[config.mk]
export PLATFORM = ihp-sg13g2
export DESIGN_NAME = uart_tx
export DESIGN_NICKNAME = d
export VERILOG_FILES = /design/src/rtl/uart_pkg.sv /design/src/rtl/uart_baud_counter.sv /design/src/rtl/uart_tx.sv
export SDC_FILE = /design/constraint.sdc
export NUM_CORES = 1
export LEC_CHECK = 0
export BUFFER_PORTS_ARGS = -buffer_cell sg13g2_buf_2
export CORE_MARGIN = 20
export CORE_UTILIZATION = 25
export DETAILED_ROUTE_END_ITERATION = 10
export SLEW_MARGIN = 20
export SYNTH_ARGS = -nofsm -noshare
export SYNTH_HDL_FRONTEND = slang
export SYNTH_HIERARCHICAL = 1
export SYNTH_SLANG_ARGS = --single-unit
[constraint.sdc]
create_clock -name clk -period 1.5 [get_ports clk]
set_input_delay 0.3 -clock clk [delete_from_list [all_inputs] [get_ports clk]]
set_output_delay 0.3 -clock clk [all_outputs]
set_load 0.01 [all_outputs]
[src/rtl/uart_pkg.sv]
// uart_pkg: types and helpers shared by the UART transmitter and receiver.
// Build option: UART_TX_PARITY_EN adds the transmitter's even-parity state.
package uart_pkg;

  // Transmitter states, one-hot with the reset state at all-zeros.
  typedef enum logic [4:0] {
    TX_RESET  = 5'b00000,
    TX_IDLE   = 5'b00001,
    TX_START  = 5'b00010,
    TX_DATA   = 5'b00100,
`ifdef UART_TX_PARITY_EN
    TX_PARITY = 5'b01000,
`endif
    TX_STOP   = 5'b10000
  } uart_tx_state_t;

  // Receiver states, same encoding style as the transmitter.
  typedef enum logic [4:0] {
    RX_RESET  = 5'b00000,
    RX_IDLE   = 5'b00001,
    RX_START  = 5'b00010,
    RX_DATA   = 5'b00100,
    RX_PARITY = 5'b01000,
    RX_STOP   = 5'b10000
  } uart_rx_state_t;

  // Clock cycles per line bit; integer division, so the rate is rounded down.
  function automatic int unsigned clk_cycles_per_bit(input int unsigned clk_freq,
                                                     input int unsigned baud_rate);
    return clk_freq / baud_rate;
  endfunction

endpackage

[src/rtl/uart_baud_counter.sv]
// uart_baud_counter: bit-period timer shared by the UART transmitter and receiver.
// Counts down from CYCLES_PER_BIT-1 to 0 and pulses bit_tick on the last cycle of
// each bit period. While reload is high the counter sits at its reload value, so
// the first period after reload is released is a full CYCLES_PER_BIT cycles.
module uart_baud_counter #(
  parameter int unsigned CYCLES_PER_BIT = 104,
  parameter int unsigned CNT_WIDTH      = $clog2(CYCLES_PER_BIT)
) (
  input  logic clk,
  input  logic rst_n,
  input  logic reload,
  output logic bit_tick
);

  localparam logic [CNT_WIDTH-1:0] RELOAD_VAL = CNT_WIDTH'(CYCLES_PER_BIT - 1);
  localparam logic [CNT_WIDTH-1:0] CNT_ONE    = CNT_WIDTH'(1);
  localparam logic [CNT_WIDTH-1:0] CNT_ZERO   = {CNT_WIDTH{1'b0}};

  logic [CNT_WIDTH-1:0] count_r;
  logic                 at_zero_s;

  assign at_zero_s = (count_r == CNT_ZERO);
  assign bit_tick  = at_zero_s && !reload;

  // Down-count one bit period, reloading at zero or while held.
  always_ff @(posedge clk) begin
    if (!rst_n) begin
      count_r <= CNT_ZERO;
    end else if (reload || at_zero_s) begin
      count_r <= RELOAD_VAL;
    end else begin
      count_r <= count_r - CNT_ONE;
    end
  end

endmodule

[src/rtl/uart_tx.sv]
// uart_tx: UART transmitter. Takes a word over write_valid/write_ready and sends
// it LSB-first as start bit, BUFFER_WIDTH data bits, optional parity, STOP_BITS
// stop bits. tx, busy and write_ready are all flop outputs. tx and busy follow the
// state one cycle later, so the start bit appears on the edge after the transfer.
// Build option: UART_TX_PARITY_EN inserts an even-parity bit after the data bits.
module uart_tx
  import uart_pkg::*;
#(
  parameter int unsigned BUFFER_WIDTH = 8,
  parameter int unsigned BAUD_RATE    = 115_200,
  parameter int unsigned CLK_FREQ     = 12_000_000,
  parameter int unsigned STOP_BITS    = 1
) (
  input  logic                    clk,
  input  logic                    rst_n,
  input  logic [BUFFER_WIDTH-1:0] write_data,
  input  logic                    write_valid,
  output logic                    write_ready,
  output logic                    tx,
  output logic                    busy
);

  localparam int unsigned CLK_CYCLES_PER_BIT = clk_cycles_per_bit(CLK_FREQ, BAUD_RATE);
  localparam int unsigned CLK_CNT_WIDTH      = $clog2(CLK_CYCLES_PER_BIT);
  localparam int unsigned BIT_CNT_WIDTH      = $clog2(BUFFER_WIDTH) + 1;

  localparam logic [BIT_CNT_WIDTH-1:0] LAST_DATA_BIT = BIT_CNT_WIDTH'(BUFFER_WIDTH - 1);
  localparam logic [BIT_CNT_WIDTH-1:0] LAST_STOP_BIT = BIT_CNT_WIDTH'(STOP_BITS - 1);
  localparam logic [BIT_CNT_WIDTH-1:0] BIT_CNT_ONE   = BIT_CNT_WIDTH'(1);
  localparam logic [BIT_CNT_WIDTH-1:0] BIT_CNT_ZERO  = {BIT_CNT_WIDTH{1'b0}};

  uart_tx_state_t            state_r;
  logic [BUFFER_WIDTH-1:0]   shift_r;
  logic [BIT_CNT_WIDTH-1:0]  bit_cnt_r;
  logic                      tx_r;
  logic                      busy_r;
  logic                      ready_r;
  logic                      hold_s;
  logic                      bit_tick_s;
`ifdef UART_TX_PARITY_EN
  logic                      parity_r;

  // Even parity: the XOR of all data bits.
  function automatic logic even_parity(input logic [BUFFER_WIDTH-1:0] word);
    return ^word;
  endfunction
`endif

  // The bit timer only runs while a frame is on the line.
  assign hold_s = (state_r == TX_IDLE) || (state_r == TX_RESET);

  uart_baud_counter #(
    .CYCLES_PER_BIT (CLK_CYCLES_PER_BIT),
    .CNT_WIDTH      (CLK_CNT_WIDTH)
  ) u_baud_counter (
    .clk      (clk),
    .rst_n    (rst_n),
    .reload   (hold_s),
    .bit_tick (bit_tick_s)
  );

  // Frame sequencer: state, shift register, bit counter and registered outputs.
  always_ff @(posedge clk) begin
    if (!rst_n) begin
      state_r   <= TX_RESET;
      shift_r   <= {BUFFER_WIDTH{1'b0}};
      bit_cnt_r <= BIT_CNT_ZERO;
      tx_r      <= 1'b1;
      busy_r    <= 1'b0;
      ready_r   <= 1'b0;
`ifdef UART_TX_PARITY_EN
      parity_r  <= 1'b0;
`endif
    end else begin
      ready_r <= 1'b0;
      case (state_r)
        TX_RESET: begin
          tx_r      <= 1'b1;
          busy_r    <= 1'b0;
          bit_cnt_r <= BIT_CNT_ZERO;
          state_r   <= TX_IDLE;
        end
        TX_IDLE: begin
          tx_r      <= 1'b1;
          busy_r    <= 1'b0;
          bit_cnt_r <= BIT_CNT_ZERO;
          if (write_valid && ready_r) begin
            shift_r  <= write_data;
`ifdef UART_TX_PARITY_EN
            parity_r <= even_parity(write_data);
`endif
            state_r  <= TX_START;
          end else begin
            ready_r  <= 1'b1;
          end
        end
        TX_START: begin
          tx_r   <= 1'b0;
          busy_r <= 1'b1;
          if (bit_tick_s) begin
            state_r <= TX_DATA;
          end
        end
        TX_DATA: begin
          tx_r   <= shift_r[0];
          busy_r <= 1'b1;
          if (bit_tick_s) begin
            shift_r <= {1'b0, shift_r[BUFFER_WIDTH-1:1]};
            if (bit_cnt_r == LAST_DATA_BIT) begin
              bit_cnt_r <= BIT_CNT_ZERO;
`ifdef UART_TX_PARITY_EN
              state_r   <= TX_PARITY;
`else
              state_r   <= TX_STOP;
`endif
            end else begin
              bit_cnt_r <= bit_cnt_r + BIT_CNT_ONE;
            end
          end
        end
`ifdef UART_TX_PARITY_EN
        TX_PARITY: begin
          tx_r   <= parity_r;
          busy_r <= 1'b1;
          if (bit_tick_s) begin
            state_r <= TX_STOP;
          end
        end
`endif
        TX_STOP: begin
          tx_r   <= 1'b1;
          busy_r <= 1'b1;
          if (bit_tick_s) begin
            if (bit_cnt_r == LAST_STOP_BIT) begin
              bit_cnt_r <= BIT_CNT_ZERO;
              ready_r   <= 1'b1;
              state_r   <= TX_IDLE;
            end else begin
              bit_cnt_r <= bit_cnt_r + BIT_CNT_ONE;
            end
          end
        end
        default: begin
          tx_r      <= 1'b1;
          busy_r    <= 1'b0;
          bit_cnt_r <= BIT_CNT_ZERO;
          state_r   <= TX_RESET;
        end
      endcase
    end
  end

  assign tx          = tx_r;
  assign busy        = busy_r;
  assign write_ready = ready_r;

endmodule
; Word-level counts from Yosys, hierarchy flattened
; Cells that the tools add are included.
[word_totals]
regBits = 27
[classes]
addsub = 2
eq_ne = 11
n_mux = 22
n_bitwise = 2
n_reduce_logical = 14
[ops]
columns = cell, count
row1 = two-way mux 5 bit, 6
row2 = one-hot mux 5 bit (5 select lines), 1
row3 = two-way mux 4 bit, 4
row4 = two-way mux 8 bit, 2
row5 = one-hot mux 8 bit (2 select lines), 1
row6 = one-hot mux 4 bit (3 select lines), 1
row7 = inequality test 2 bit (second input constant), 5
row8 = zero test 7 bit, 1
row9 = two-way mux 7 bit, 1
row10 = subtractor 7 x 1 -> 7 bit (second input constant), 1
row11 = AND reduction 3 bit, 2
row12 = AND reduction 6 bit, 1
row13 = == test 5 x 1 -> 1 bit (second input constant), 1
row14 = == test 5 x 2 -> 1 bit (second input constant), 1
row15 = == test 5 x 3 -> 1 bit (second input constant), 1
row16 = == test 5 bit (second input constant), 1
row17 = zero test 5 bit, 1
row18 = adder 4 x 1 -> 4 bit (second input constant), 1
row19 = == test 4 x 3 -> 1 bit (second input constant), 1
row20 = zero test 4 bit, 1
row21 = two-way mux 1 bit, 4
row22 = one-hot mux 1 bit (2 select lines), 2
row23 = OR reduction 3 bit, 1
row24 = logical AND 1 bit, 2
row25 = other kinds (6), 8

; Logic depth before layout (Yosys ltp)
; Gate-level depths: netlist of run 1.
[logic_depth]
ltp_word = 6
mapped_depth = 12

; Cells and area by module
; Netlist of run 1, hierarchy kept.
[by_module_without_submodules]
columns = module, n_inst, cells_per_inst, area_per_inst_um2
row1 = uart_tx, 1, 129, 2139.1
row2 = uart_baud_counter, 1, 41, 684.0

; Least setup slack after synthesis of run 1
; Ideal clock, no wire load.
[synth_path]
kind = flip-flop to flip-flop
start = register state_r[1]
end = register shift_r[1]
setup_time_ns = 0.130
t_arrival_ns = 1.374
required_ns = 1.370
setup_slack_ns = -0.004
path_stages_with_launch = 12
path_buffers = 2
synth_period_minus_slack_ns = 1.504
path_cell_list = dfrbpq_1 -> or2_2 -> nor2_1 -> inv_1 -> and3_1 -> nand2b_1 -> mux2_2 -> or4_1 -> buf_8 -> buf_16 -> nor2b_1 -> nor3_1
[synth_via]
elab_chain_len = 6
word_cells_on_any_way = 11
[synth_lines]
columns = item, line_no
row1 = start: declaration, uart_tx.sv:32  ; uart_tx_state_t state_r;
row2 = start signal: assignment, uart_tx.sv:65  ; state_r <= TX_RESET;
row3 = start signal: assignment, uart_tx.sv:81  ; state_r <= TX_IDLE;
row4 = start signal: assignment, uart_tx.sv:92  ; state_r <= TX_START;
row5 = == test 5 x 1 -> 1 bit / zero test 5 bit (equally long branches), uart_tx.sv:50  ; assign hold_s = (state_r == TX_IDLE) || (state_r == TX_RESET);
row6 = logical OR 1 bit (*), uart_tx.sv:50
row7 = net hold_s, uart_tx.sv:38  ; logic hold_s;
row8 = zero test 1 bit (*), uart_baud_counter.sv:23  ; assign bit_tick = at_zero_s && !reload;
row9 = logical AND 1 bit (*), uart_baud_counter.sv:23
row10 = net bit_tick_s, uart_tx.sv:39  ; logic bit_tick_s;
row11 = inequality test 2 bit (no source line) (*), --
row12 = AND reduction 3 bit (no source line) (*), --
row13 = end signal: assignment, uart_tx.sv:66  ; shift_r <= {BUFFER_WIDTH{1'b0}};
row14 = end signal: assignment, uart_tx.sv:88  ; shift_r <= write_data;
row15 = end signal: assignment, uart_tx.sv:108  ; shift_r <= {1'b0, shift_r[BUFFER_WIDTH-1:1]};
row16 = end: declaration, uart_tx.sv:33  ; logic [BUFFER_WIDTH-1:0] shift_r;
; The timed path passes the listed nets; every way through them passes the cells marked *.
; A chain may end at the register's enable or synchronous reset.

; Final worst setup path of run 1
[layout_path]
start = register u_baud_counter.count_r[1]
end = register shift_r[7]
[layout_via]
elab_chain_len = 4
[layout_lines]
columns = item, line_no
row1 = start: declaration, uart_baud_counter.sv:19  ; logic [CNT_WIDTH-1:0] count_r;
row2 = start signal: assignment, uart_baud_counter.sv:32  ; count_r <= count_r - CNT_ONE;
row3 = zero test 7 bit, uart_baud_counter.sv:22  ; assign at_zero_s = (count_r == CNT_ZERO);
row4 = logical AND 1 bit, uart_baud_counter.sv:23
row5 = net bit_tick_s, uart_tx.sv:39
row6 = inequality test 2 bit (no source line), --
row7 = AND reduction 3 bit (no source line), --
; The timed path passes the listed nets, and every way through them passes these cells.

==> results summary, run 1 <==
The count of pins over their slew limit is 0. Derived from the worst setup path, the maximum achievable clock frequency is 0.6952 GHz. The vias per cell is 5.309. Setup violations remaining at the end of the flow were counted as 0.

The number of tapcells came out at 0. The worst setup path is captured at a flop. The instance area at placement came out at 0.003101 sq mm. The overall fraction of global-route tracks in use came out at 2.853%.

The Metal3 layer usage reported by global route is 4.356%. The first-pass GRT wire length came out at 7243 um. The final instance area is 0.003286 sq mm.

The biggest area contributor in the post-synthesis netlist is sg13g2_dfrbpq_1. The multi-input combinational cells in the finished layout cover a total of 0.001355 sq mm. The number of warning messages in the yosys log is 4. In this run switching power makes up 26.28% of total power. The weighted congestion reported at the end of routability-driven placement came out at 0.4607. The count of unresolved DRC violations after routing came out at 0. The number of global-route vias before repair is 1,285.

The number of rows created at floorplan is 27. The cell area after synthesis came out at 0.002823 sq mm. The pin count of the biggest net entering global routing is 9. The critical path goes through nor4_2, and3_2, nand2b_1, mux2_2, or4_1, buf_2, or2_2, a21oi_2. The fraction of post-synthesis cell area in the top cell type by area is 45.12%.

The tree is rooted in a sg13g2_buf_4. The number of vias after detailed routing is 1,237. The buffer levels on the longest clock path came out at 2.

The overall die area came out at 0.02139 sq mm. The fraction of Metal2 tracks used by global routing is 7.435%. The detailed router finished its first iteration with 24 violations. The area overhead of the layout relative to synthesis is 16.39%. The worst slack at placement is 66.94 ps.

Clock-pin slew was measured on the worst setup and hold paths at 50 ps. The flip-flop and latch area is 0.001276 sq mm. The post-synthesis register bit count came out at 26. The routed design has 4422 um of wire.

Among cell families on the critical path, the largest total delay comes from simple AND/OR/NAND/NOR gates. The core region is 0.01083 sq mm. Dividing total power by cell area gives a power density of 670.2 mW/mm^2. The count of buffer and inverter cells on the critical path came out at 1. In this run the remaining antenna-violating nets after routing total 0. The distinct cell type count after synthesis is 36.

The top-level I/O count came out at 14. Of the total power, the clock network draws 12.5%. The initial utilization of the core area, before any placement, comes to 26.08%. The number of max-fanout violations in the final report was 0. The total of max-cap violations is 0. In this run the worst path has a maximum fanout of 5. The count of buffers inserted at the top-level ports is 13. The count of TritonRoute iterations in the first routing pass is 4.

The actual slew at the worst max-slew pin is 204.9 ps. The sink count of the clock tree is 26. The average wire per standard cell came out at 18.98 um. The cell count after synthesis is 170. Among all stages on the critical path, the largest delay is contributed by sg13g2_or4_1.

The setup path with the least slack is of type reg -> reg. The normalized max-slew margin came out at 91.83%. At the later pin of the worst-skew pair, clock insertion delay measures 190 ps. Across the VDD grid, the largest voltage drop is 0.003272 V. By area the synthesized netlist is led by sg13g2_dfrbpq_1, sg13g2_mux2_1, sg13g2_nor2_1. The post-route netlist has 15.88% of its cells at a drive strength greater than 1.

The total clock buffers created by CTS is 5. The core occupancy in the finished layout is 30.35%. The most used flip-flop cell after synthesis is sg13g2_dfrbpq_1. For this run, the number of standard cells in the final layout without fillers is 233. The die extent in y came out at 146.3 um. The final critical-path share of the clock period came out at 95.90%.

The run finished with clean final reports. The critical path data required time came out at 1570 ps. In the final design database the tool counted 244 nets. The switching power total is 0.0005787 W. The Metal4 layer usage reported by global route is 0%. The shortest period the worst path allows came out at 1438 ps. The path category of the worst min-delay check is in -> reg. Fill cells in the final layout number 740. The mean area per synthesized cell came out at 16.61 sq um. The minimum hold slack came out at 302.2 ps.

TritonCTS built the clock tree. The power share of the combinational group is 32.0%. The least setup slack across all paths after layout is 61.55 ps.

The internal power contribution came out at 0.001623 W. After global routing, the most crowded layer is Metal2. The number of placed instances, taps included, is 219. The die span in x is 146.3 um.

The number of antenna violations at the first check in global routing is 0. The leftover overflow at the end of global routing came out at 0. At the worst endpoint, the arrival time is 1510 ps. The post-synthesis sequential area ratio is 45.12%.

The static leakage is 479.8 nW. The final hold violation count is 0. Of the total power, registers draw 55.5%. The stage delay of the slowest cell on the critical path is 290 ps.

The antenna diode instance count is 0. Detailed placement ended at an HPWL of 3380 um. The worst setup path is launched from a flop. The final setup skew came out at 4.184 ps. The H-tree was split into 2 levels.
worst reg2reg max path, stage delays in order, from the launching register on:
cell	delay [ps]
sg13g2_dfrbpq_2	210
sg13g2_nor4_2	160
sg13g2_and3_2	170
sg13g2_nand2b_1	60
sg13g2_mux2_2	130
sg13g2_or4_1	290
sg13g2_buf_2	120
sg13g2_or2_2	130
sg13g2_a21oi_2	50
area by class of cell:
| type | instances | share of cell area, % |
|---|---|---|
| Clock inverter | 2 | 0.3313 |
| Timing Repair Buffer | 40 | 10.10 |
| Clock buffer | 5 | 2.209 |
| Sequential cell | 26 | 38.82 |
| Multi-Input combinational cell | 125 | 41.25 |
| Tie cell | 26 | 5.743 |
| Inverter | 9 | 1.546 |
metal layers:
metal | vias to the layer above | routed length, um | share of wire, %
Metal1 | 711 | - | -
Metal4 | 0 | 78 | 1.8
Metal3 | 14 | 1792 | 41
Metal2 | 512 | 2550 | 58
Metal5 | - | 0 | 0
cell families after synthesis:
family                    synth area share (%)
AOI/OAI and AO/OA                        8.609
xor gates and xnor gates                 2.571
buffers and inverters                    7.455
DFF                                      45.12
muxes                                    6.555
other                                   0.5142
and+or+nand+nor                          29.18
cells in the mapped netlist (all sizes together) (4+ instances only):
cell type,n
nand2,11
o21ai,8
inv,9
nor2,19
a21oi,10
nor4,5
or3,4
dfrbpq,26
nand3,4
or2,5
mux2,10
xnor2,5
nor2b,7
nand2b,4
buf,7
nor3,13
nand4,4
final timing paths:
path,end,start,slack [ps],depth (start not counted)
worst max-delay path,shift_r[7],u_baud_counter/count_r[1],60,8
worst min-delay path,u_baud_counter/count_r[0],rst_n,300,3
worst max register to register,shift_r[7],u_baud_counter/count_r[1],60,8
worst min register to register,shift_r[3],shift_r[3],310,2
through the flow:
| step | total power [W] | setup TNS, ps |
|---|---|---|
| after floorplan | 0.001790 | 0 |
| after global placement | 0.001847 | 0 |
| after detailed placement | 0.001859 | 0 |
| after CTS | 0.002141 | 0 |
| after global routing | 0.002328 | -16.49 |
| final | 0.002202 | 0 |
cells in the final DEF, fill, tap and decap left out, drive strengths merged:
cell type   n
o21ai       8
nor2       19
a221oi      1
or2         5
and2        3
or3         4
xnor2       5
or4         3
nand2b      4
buf        45
nand4       4
nor3       13
dfrbpq     26
and4        1
a21oi      10
nand3       4
a22oi       2
inv        11
a21o        3
mux2       10
tiehi      26
nor2b       7
nor4        5
and3        3
nand2      11
repair_timing:
| item | CTS | global route |
|---|---|---|
| setup buffers | 0 | 7 |
| gates resized for setup | 0 | 9 |
| setup endpoints to repair | 0 | 5 |
| hold buffers | 0 | 0 |
power groups by stage:
stage	clock network [W]	registers [W]	logic [W]
2_1_floorplan	0	0.00123	0.000563
4_1_cts	0.000294	0.00122	0.000627
3_5_place_dp	0	0.00123	0.000624
6_report	0.000275	0.00122	0.000704
5_1_grt	0.000317	0.00124	0.000776
3_3_place_gp	0	0.00123	0.000615
flip-flops by register name, summed over array words and instances, names as in the netlist:
| register | count |
|---|---|
| busy | 1 |
| shift_r | 8 |
| write_ready | 1 |
| state_r | 4 |
| bit_cnt_r | 4 |
| tx | 1 |
| u_baud_counter/count_r | 7 |
Power figures use the tool's default switching activity.
==> inputs of run 2 (changes only) <==
--- a/config.mk
+++ b/config.mk
@@ -12,5 +12,4 @@
 export SLEW_MARGIN = 20
 export SYNTH_ARGS = -nofsm -noshare
 export SYNTH_HDL_FRONTEND = slang
-export SYNTH_HIERARCHICAL = 1
 export SYNTH_SLANG_ARGS = --single-unit
==> results summary, run 2 <==
The static leakage came out at 441.8 nW. The largest registers in the layout are shift_r (8), u_baud_counter.count_r (7). The core box area came out at 0.01000 sq mm. The flow ran to the end, and the final reports show no timing, DRC or antenna violations. The count of TritonRoute iterations in the first routing pass is 4. For the worst setup path, the data arrival time is 1390 ps.

For this run, the leading register cell type out of synthesis is sg13g2_dfrbpq_1. The cell area after synthesis is 0.002604 sq mm. Row generation in the floorplan step produced 26 rows. The class of the most critical setup path is reg -> reg. The launch instance of the worst min-delay path is write_data[7]. The count of unresolved DRC violations after routing came out at 0. The wire length on Metal2 is 2292 um. The power share of the sequential group came out at 62.3%. The critical path data required time is 1570 ps. The post-detailed-placement half-perimeter wirelength came out at 3272 um. The worst setup path is launched from a flop. The post-synthesis sequential area ratio is 48.92%.

The congestion estimate from routability-driven global placement came to 0.4832. The clock-pin slew on the worst setup and hold paths is 50 ps. The vias per cell came out at 5.519.

The uppermost layer routed is Metal5. After clock tree synthesis, the repair step resized 0 gates. The die span in x came out at 142.1 um. After global routing the overflow that remains totals 0. The maximum achievable frequency came out at 0.7596 GHz. The switching power total came out at 0.0004349 W. The number of max-fanout violations in the final report was 0. The worst hold path terminates at shift_r[7]. Together, buffers and inverters on the worst path number 1. The normalized max-slew margin came out at 90.19%. Summed over its instances, the top area cell type makes up 48.92% of the synthesized netlist area. In this run, the number of DRC markers left after iteration 0 of detailed routing was 31. The post-layout net count came out at 221. The distinct cell type count after synthesis came out at 29. The startpoint identified for the worst register-to-register timing path is state_r[2]. In the layout the commonest cells are sg13g2_dfrbpq_1, sg13g2_tiehi, sg13g2_a21oi_1. The stage delay of the slowest cell on the critical path came out at 270 ps.

The number of antenna violations at the first check in global routing is 0. The internal power contribution came out at 0.001390 W. Detailed routing placed a total of 1897 um of wire on Metal3. The CTS tree is built. The actual slew at the worst max-slew pin came out at 245.9 ps. Across the run, the number of max-cap violations was 0.

Walking the worst path, the cells encountered are nor2b_1, nand4_1, a21oi_2, buf_1, nand3_1, a21oi_1. The first-pass GRT wire length is 6955 um. The count of pins over their slew limit came out at 0. The antenna diode instance count came out at 0. Synthesis produced a netlist whose cell count is 160. The buffer levels on the longest clock path is 2. CTS saw 26 sinks. The residual antenna-violating net count after detailed routing came out at 0.

After synthesis, the most frequently instantiated cells are sg13g2_dfrbpq_1, sg13g2_a21oi_1, sg13g2_nand2_1, sg13g2_nand2b_1. The initial cell density of the core is 26.03%. The number of flip-flops in the largest register is 8. The root buffer selected by CTS is sg13g2_buf_4. Overall power consumption after layout is estimated at 0.001825 W. The type of destination of the critical path is a flop. The setup TNS came out at 0 ps. The end of the worst register-to-register path is shift_r[7]. The slowest stage of the critical path is the sg13g2_dfrbpq_1 cell. After detailed routing, the average wire length per cell comes to 20.51 um. The overall fraction of global-route tracks in use came out at 3.080%. The number of warning messages in the yosys log is 1. Setup violations remaining at the end of the flow were counted as 0. The count of buffers inserted at the top-level ports is 13. The number of tapcells came out at 0. The top-level I/O count is 14. The clock power share came out at 15.5%. The register with the most flip-flops in the final layout is shift_r. The final hold violation count came out at 0. The final setup skew came out at 6.197 ps.

The die extent in y is 142.1 um. The worst ir drop on vdd is 0.003469 V. The shortest period the worst path allows came out at 1317 ps.

In the post-synthesis netlist, the biggest area contributors are sg13g2_dfrbpq_1, sg13g2_a21oi_1, sg13g2_mux2_1. The synthesized design spends more area on one cell type than any other, namely sg13g2_dfrbpq_1. Hold repair after CTS inserted 0 buffers. The worst-path maximum fanout is 7.

The setup check on the worst reg-to-reg path leaves a slack of 180 ps. The final instance area came out at 0.002999 sq mm. The mean area per synthesized cell came out at 16.27 sq um. Broken down by cell family, the worst path's largest delay share belongs to simple AND/OR/NAND/NOR gates. The path class of the tightest hold or removal check is in -> reg. The insertion delay of the later-clocked pin in the worst-skew pair is 200 ps. The cell count of the worst hold path is 3. In this run, CTS created clock tree buffers numbering 5. The instance area at placement is 0.002916 sq mm. The power share of the combinational group came out at 22.2%. The final critical-path share of the clock period is 87.77%. Buffers added to address setup during post-CTS repair amount to 0. Compared with the post-synthesis result, the final layout area differs by 15.19%. The depth of the most critical reg-to-reg path came out at 6. Setup repair after global routing left no endpoint under its margin. The layout cell share with drive strength beyond 1 came out at 10.48%. The switching portion of total power is 23.82%. After synthesis the netlist holds a flip-flop and latch count of 26. The most common cell in the synthesized netlist is sg13g2_dfrbpq_1. The core occupancy in the finished layout came out at 29.99%. The pin count of the biggest net entering global routing is 9.

The final wirelength is 4307 um. Power spread over the standard cell area amounts to 608.6 mW/mm^2. The number of vias after detailed routing is 1,159.

In this run the number of H-tree levels came out at 2. The overall die area came out at 0.02018 sq mm. The Metal4 wirelength from detailed routing came out at 105 um.

The number of global-route vias before repair is 1,193.
-- run 2: changes by cell type after synthesis, sizes merged, moves of 4 or more --
cell,change
nand2b,+11
nor2,-7
nand2,+6
o21ai,+4
nor3,-7
nor2b,-5
a21oi,+10
or3,-4
-- run 2: layer usage --
layer	vias up	GRT usage (%)
Metal5	-	0
Metal4	2	0
Metal3	20	5.103
Metal2	492	7.494
Metal1	645	-
-- run 2: layout make-up --
class / instances / area, sq um
fill: 694 / 7002
timing repair buffer: 22 / 183.3
clock inverter: 2 / 10.89
inverter: 6 / 32.66
tie: 26 / 188.7
sequential: 26 / 1274
multi-input combinational: 123 / 1237
clock buffer: 5 / 72.58
-- run 2: power groups by stage --
stage | sequential (W) | combinational [W] | clock (W)
floorplan | 0.00114 | 0.000319 | 0
global placement | 0.00115 | 0.000399 | 0
detailed placement | 0.00115 | 0.000403 | 0
CTS | 0.00114 | 0.000406 | 0.000296
global route | 0.00115 | 0.000452 | 0.000315
finish | 0.00114 | 0.000405 | 0.000283
-- run 2: per-stage QoR --
stage          setup slack, ps  instances  hold WS (ps)
2_1_floorplan            312.0        185         276.8
5_1_grt                  29.16        210         281.1
6_report                 183.5        210         284.2
3_5_place_dp             195.8        203         294.9
3_3_place_gp             206.2        203         292.2
4_1_cts                  173.9        210         278.0
-- run 2: how the worst max path moves through the flow --
stage,slack (ps),endpoint,from,cells after the start
3_3_place_gp,210,shift_r[7],state_r[2],6
6_report,180,shift_r[7],state_r[2],6
5_1_grt,30,shift_r[7],state_r[2],6
2_1_floorplan,310,shift_r[7],u_baud_counter.count_r[0],6
4_1_cts,170,shift_r[7],state_r[2],6
3_5_place_dp,200,shift_r[4],state_r[2],6
-- run 2: kinds of logic after synthesis --
family / synth area share, %
simple gates: 24.18
flops: 48.92
compound gates: 14.28
buf+inv: 3.275
other cells: 0.2787
mux: 6.272
xor+xnor: 2.787
-- run 2: worst reg2reg max path: cells and delay by family (launching register included) --
kind | cells | stage delay [ps]
AND/OR/NAND/NOR | 3 | 510
flip-flops | 1 | 270
buffers and inverters | 1 | 160
AO/OA/AOI/OAI | 2 | 260
==> inputs of run 3 (changes only) <==
--- a/config.mk
+++ b/config.mk
@@ -5,6 +5,7 @@
 export SDC_FILE = /design/constraint.sdc
 export NUM_CORES = 1
 export LEC_CHECK = 0
+export ABC_AREA = 1
 export BUFFER_PORTS_ARGS = -buffer_cell sg13g2_buf_2
 export CORE_MARGIN = 20
 export CORE_UTILIZATION = 25
==> results summary, run 3 <==
The insertion delay of the later-clocked pin in the worst-skew pair is 190 ps. Relative to the synthesized area, the layout overhead comes to 16.67%. The core box area came out at 0.009907 sq mm. The static leakage is 436.9 nW. The minimum hold slack is 309.0 ps. The overall fraction of global-route tracks in use came out at 3.034%. The cell count after synthesis came out at 177. The fraction of post-synthesis cell area in the top cell type by area came out at 49.79%. IR analysis of the VDD net gives a maximum drop of 0.006041 V. In the post-synthesis netlist, the cell with the most instances is sg13g2_nand2_1. sg13g2_dfrbpq_1 takes more of the synthesized area than any other cell. The leftover overflow at the end of global routing is 0. shift_r holds more flip-flops than any other register. The antenna diode instance count came out at 0. The pin count of the biggest net entering global routing is 9.

Once the floorplan was initialized, standard cells occupied 25.82% of the core. In this run the cell area of the synthesized design comes to 0.002558 sq mm. The congestion estimate from routability-driven global placement came to 0.4899. The layout cell share with drive strength beyond 1 is 12.66%. Dividing the detail-routed via count by the number of cells gives 5.070.

Setup repair after global routing left no endpoint under its margin. The number of vias after detailed routing came out at 1,161. The overall die area came out at 0.01993 sq mm. The number of max-fanout violations in the final report is 0. The sink count of the clock tree is 26. The path class of the tightest hold or removal check is reg -> reg. The largest registers in the layout are shift_r (8), u_baud_counter.count_r (7). The startpoint type of the worst setup path is a flop. The worst slack at placement is 87.47 ps. In this run the tightest slew margin relative to its limit is 88.65%.

The number of inserted filler cells in the final layout came out at 696. The final layout contains 240 nets. The run finished with clean final reports. For this floorplan the total number of well-tap instances is 0. The number of flip-flops in the largest register came out at 8. The buffer levels on the longest clock path is 2.

The die extent in y is 141.2 um. The final critical-path share of the clock period came out at 92.28%. The actual slew at the worst max-slew pin came out at 284.7 ps. The number of rows created at floorplan came out at 26. The worst setup path is captured at a flop. The mean area per synthesized cell is 14.45 sq um. The total of max-cap violations came out at 0. Wires add up to 3872 um. Counting instances in the post-synthesis netlist gives the leading cell types as sg13g2_nand2_1, sg13g2_dfrbpq_1, sg13g2_nor2_1, sg13g2_a21oi_1, sg13g2_inv_1. The least setup slack across all paths after layout is 115.9 ps. The worst-path maximum fanout came out at 8. By area the synthesized netlist is led by sg13g2_dfrbpq_1, sg13g2_nand2_1, sg13g2_a21oi_1. Pin placement for this block handled 14 I/O pins. The library cell used most frequently in the layout, excluding fill and tap cells, is sg13g2_nand2_1. The clock-pin slew on the worst setup and hold paths came out at 50 ps. The number of warning messages in the yosys log is 1.

For the final database, setup skew stands at 1.978 ps. The maximum achievable frequency came out at 0.7225 GHz. The count of pins over their slew limit is 0. The final hold violation count came out at 0. The critical path data required time came out at 1580 ps. The count of unresolved DRC violations after routing is 0. The number of global-route vias before repair is 1,192. The post-synthesis register bit count came out at 26. The final setup violation count is 0. The count of buffers inserted at the top-level ports is 13. The setup TNS came out at 0 ps. The distinct cell type count after synthesis is 25.

At the worst endpoint, the arrival time is 1470 ps. In this run the power density over the cells is 786.2 mW/mm^2. The H-tree depth reported by CTS is 2. The post-detailed-placement half-perimeter wirelength is 3064 um. The most used flip-flop cell after synthesis is sg13g2_dfrbpq_1. In the layout the commonest cells are sg13g2_nand2_1, sg13g2_nor2_1, sg13g2_dfrbpq_1, sg13g2_tiehi, sg13g2_a21oi_1.

The count of TritonRoute iterations in the first routing pass is 4. In this run the remaining antenna-violating nets after routing total 0. The root buffer cell chosen for the clock tree is sg13g2_buf_4. The shortest period the worst path allows is 1384 ps. The first global-routing pass estimated 6652 um of wire. The number of antenna violations at the first check in global routing is 0.

The total clock buffers created by CTS is 5. Dividing the detail-routed wire length by the instance count gives 16.91 um. The worst setup path is of the reg -> reg kind. In this run the horizontal extent of the chip is 141.2 um. The post-synthesis sequential area ratio is 49.79%.

The detailed router finished its first iteration with 35 violations. TritonCTS built the clock tree.
run 3: changes by cell type after synthesis, sizes merged, moves of 4 or more:
cell    delta
mux2       -9
o21ai      -7
a21oi      +6
nand2b    -14
nand3     +11
nand4      -4
inv       +12
nor2      +15
nor2b      +7
nand2     +13
run 3: cell type report:
class                   count  area [sq um]  share of cell area (%)
repair buffers             25         210.5                   7.052
tie cells                  26         188.7                   6.322
inverters                  18         97.98                   3.283
flip-flops and latches     26          1274                   42.67
multi-input cells         127          1130                   37.87
clock inverters             2         10.89                  0.3647
clock buffers               5         72.58                   2.432
run 3: worst paths after layout:
path / cells past startpoint / slack [ps] / start / end
setup / recovery: 9 / 120 / u_baud_counter.count_r[0] / shift_r[6]
hold / removal: 2 / 310 / bit_cnt_r[2] / bit_cnt_r[2]
setup reg to reg: 9 / 120 / u_baud_counter.count_r[0] / shift_r[6]
hold reg to reg: 2 / 310 / bit_cnt_r[2] / bit_cnt_r[2]
run 3: kinds of logic after synthesis:
logic type,count (synthesis),share of synthesized area (%)
compound gates,34,13.12
xor+xnor,3,1.702
buf+inv,23,5.957
flops,26,49.79
other cells,1,0.2837
simple gates,90,29.15
run 3: stage by stage:
step | cells | total power (W) | utilization, % | cell area, sq um
after floorplan | 202 | 0.001920 | - | 2740
after global placement | 219 | 0.002068 | 28.99 | 2872
after detailed placement | 219 | 0.002077 | 28.99 | 2872
after CTS | 226 | 0.002355 | 29.84 | 2956
after global routing | 229 | 0.002521 | 30.13 | 2985
final | 229 | 0.002346 | 30.13 | 2985
run 3: layer usage:
metal	vias up	wire length, um	global-route usage [%]
Metal5	-	0	0
Metal4	0	73	0
Metal3	14	1802	5.315
Metal2	478	1996	7.008
Metal1	669	-	-
run 3: timing repair:
item / in CTS / in global routing
setup buffers: 0 / 3
resized for setup: 0 / 3
hold buffers: 0 / 0
endpoints found under the setup margin: 0 / 12
run 3: report_power, final:
group	total, W	internal, W	switching (W)
Combinational	0.000739	0.000301	0.000437
Clock	0.000273	0.000127	0.000145
Sequential	0.00133	0.00124	0.0000914
Total	0.00235	0.00167	0.000674
run 3: worst max-delay path: stages (launching register included):
cell and delay (ps):
sg13g2_dfrbpq_1 210, sg13g2_nor2_2 90, sg13g2_nand3_1 190, sg13g2_nor3_2 150
sg13g2_nand3_1 140, sg13g2_a21oi_2 160, sg13g2_buf_2 170, sg13g2_nand3_1 90
sg13g2_nand2_1 50, sg13g2_nor2_1 40
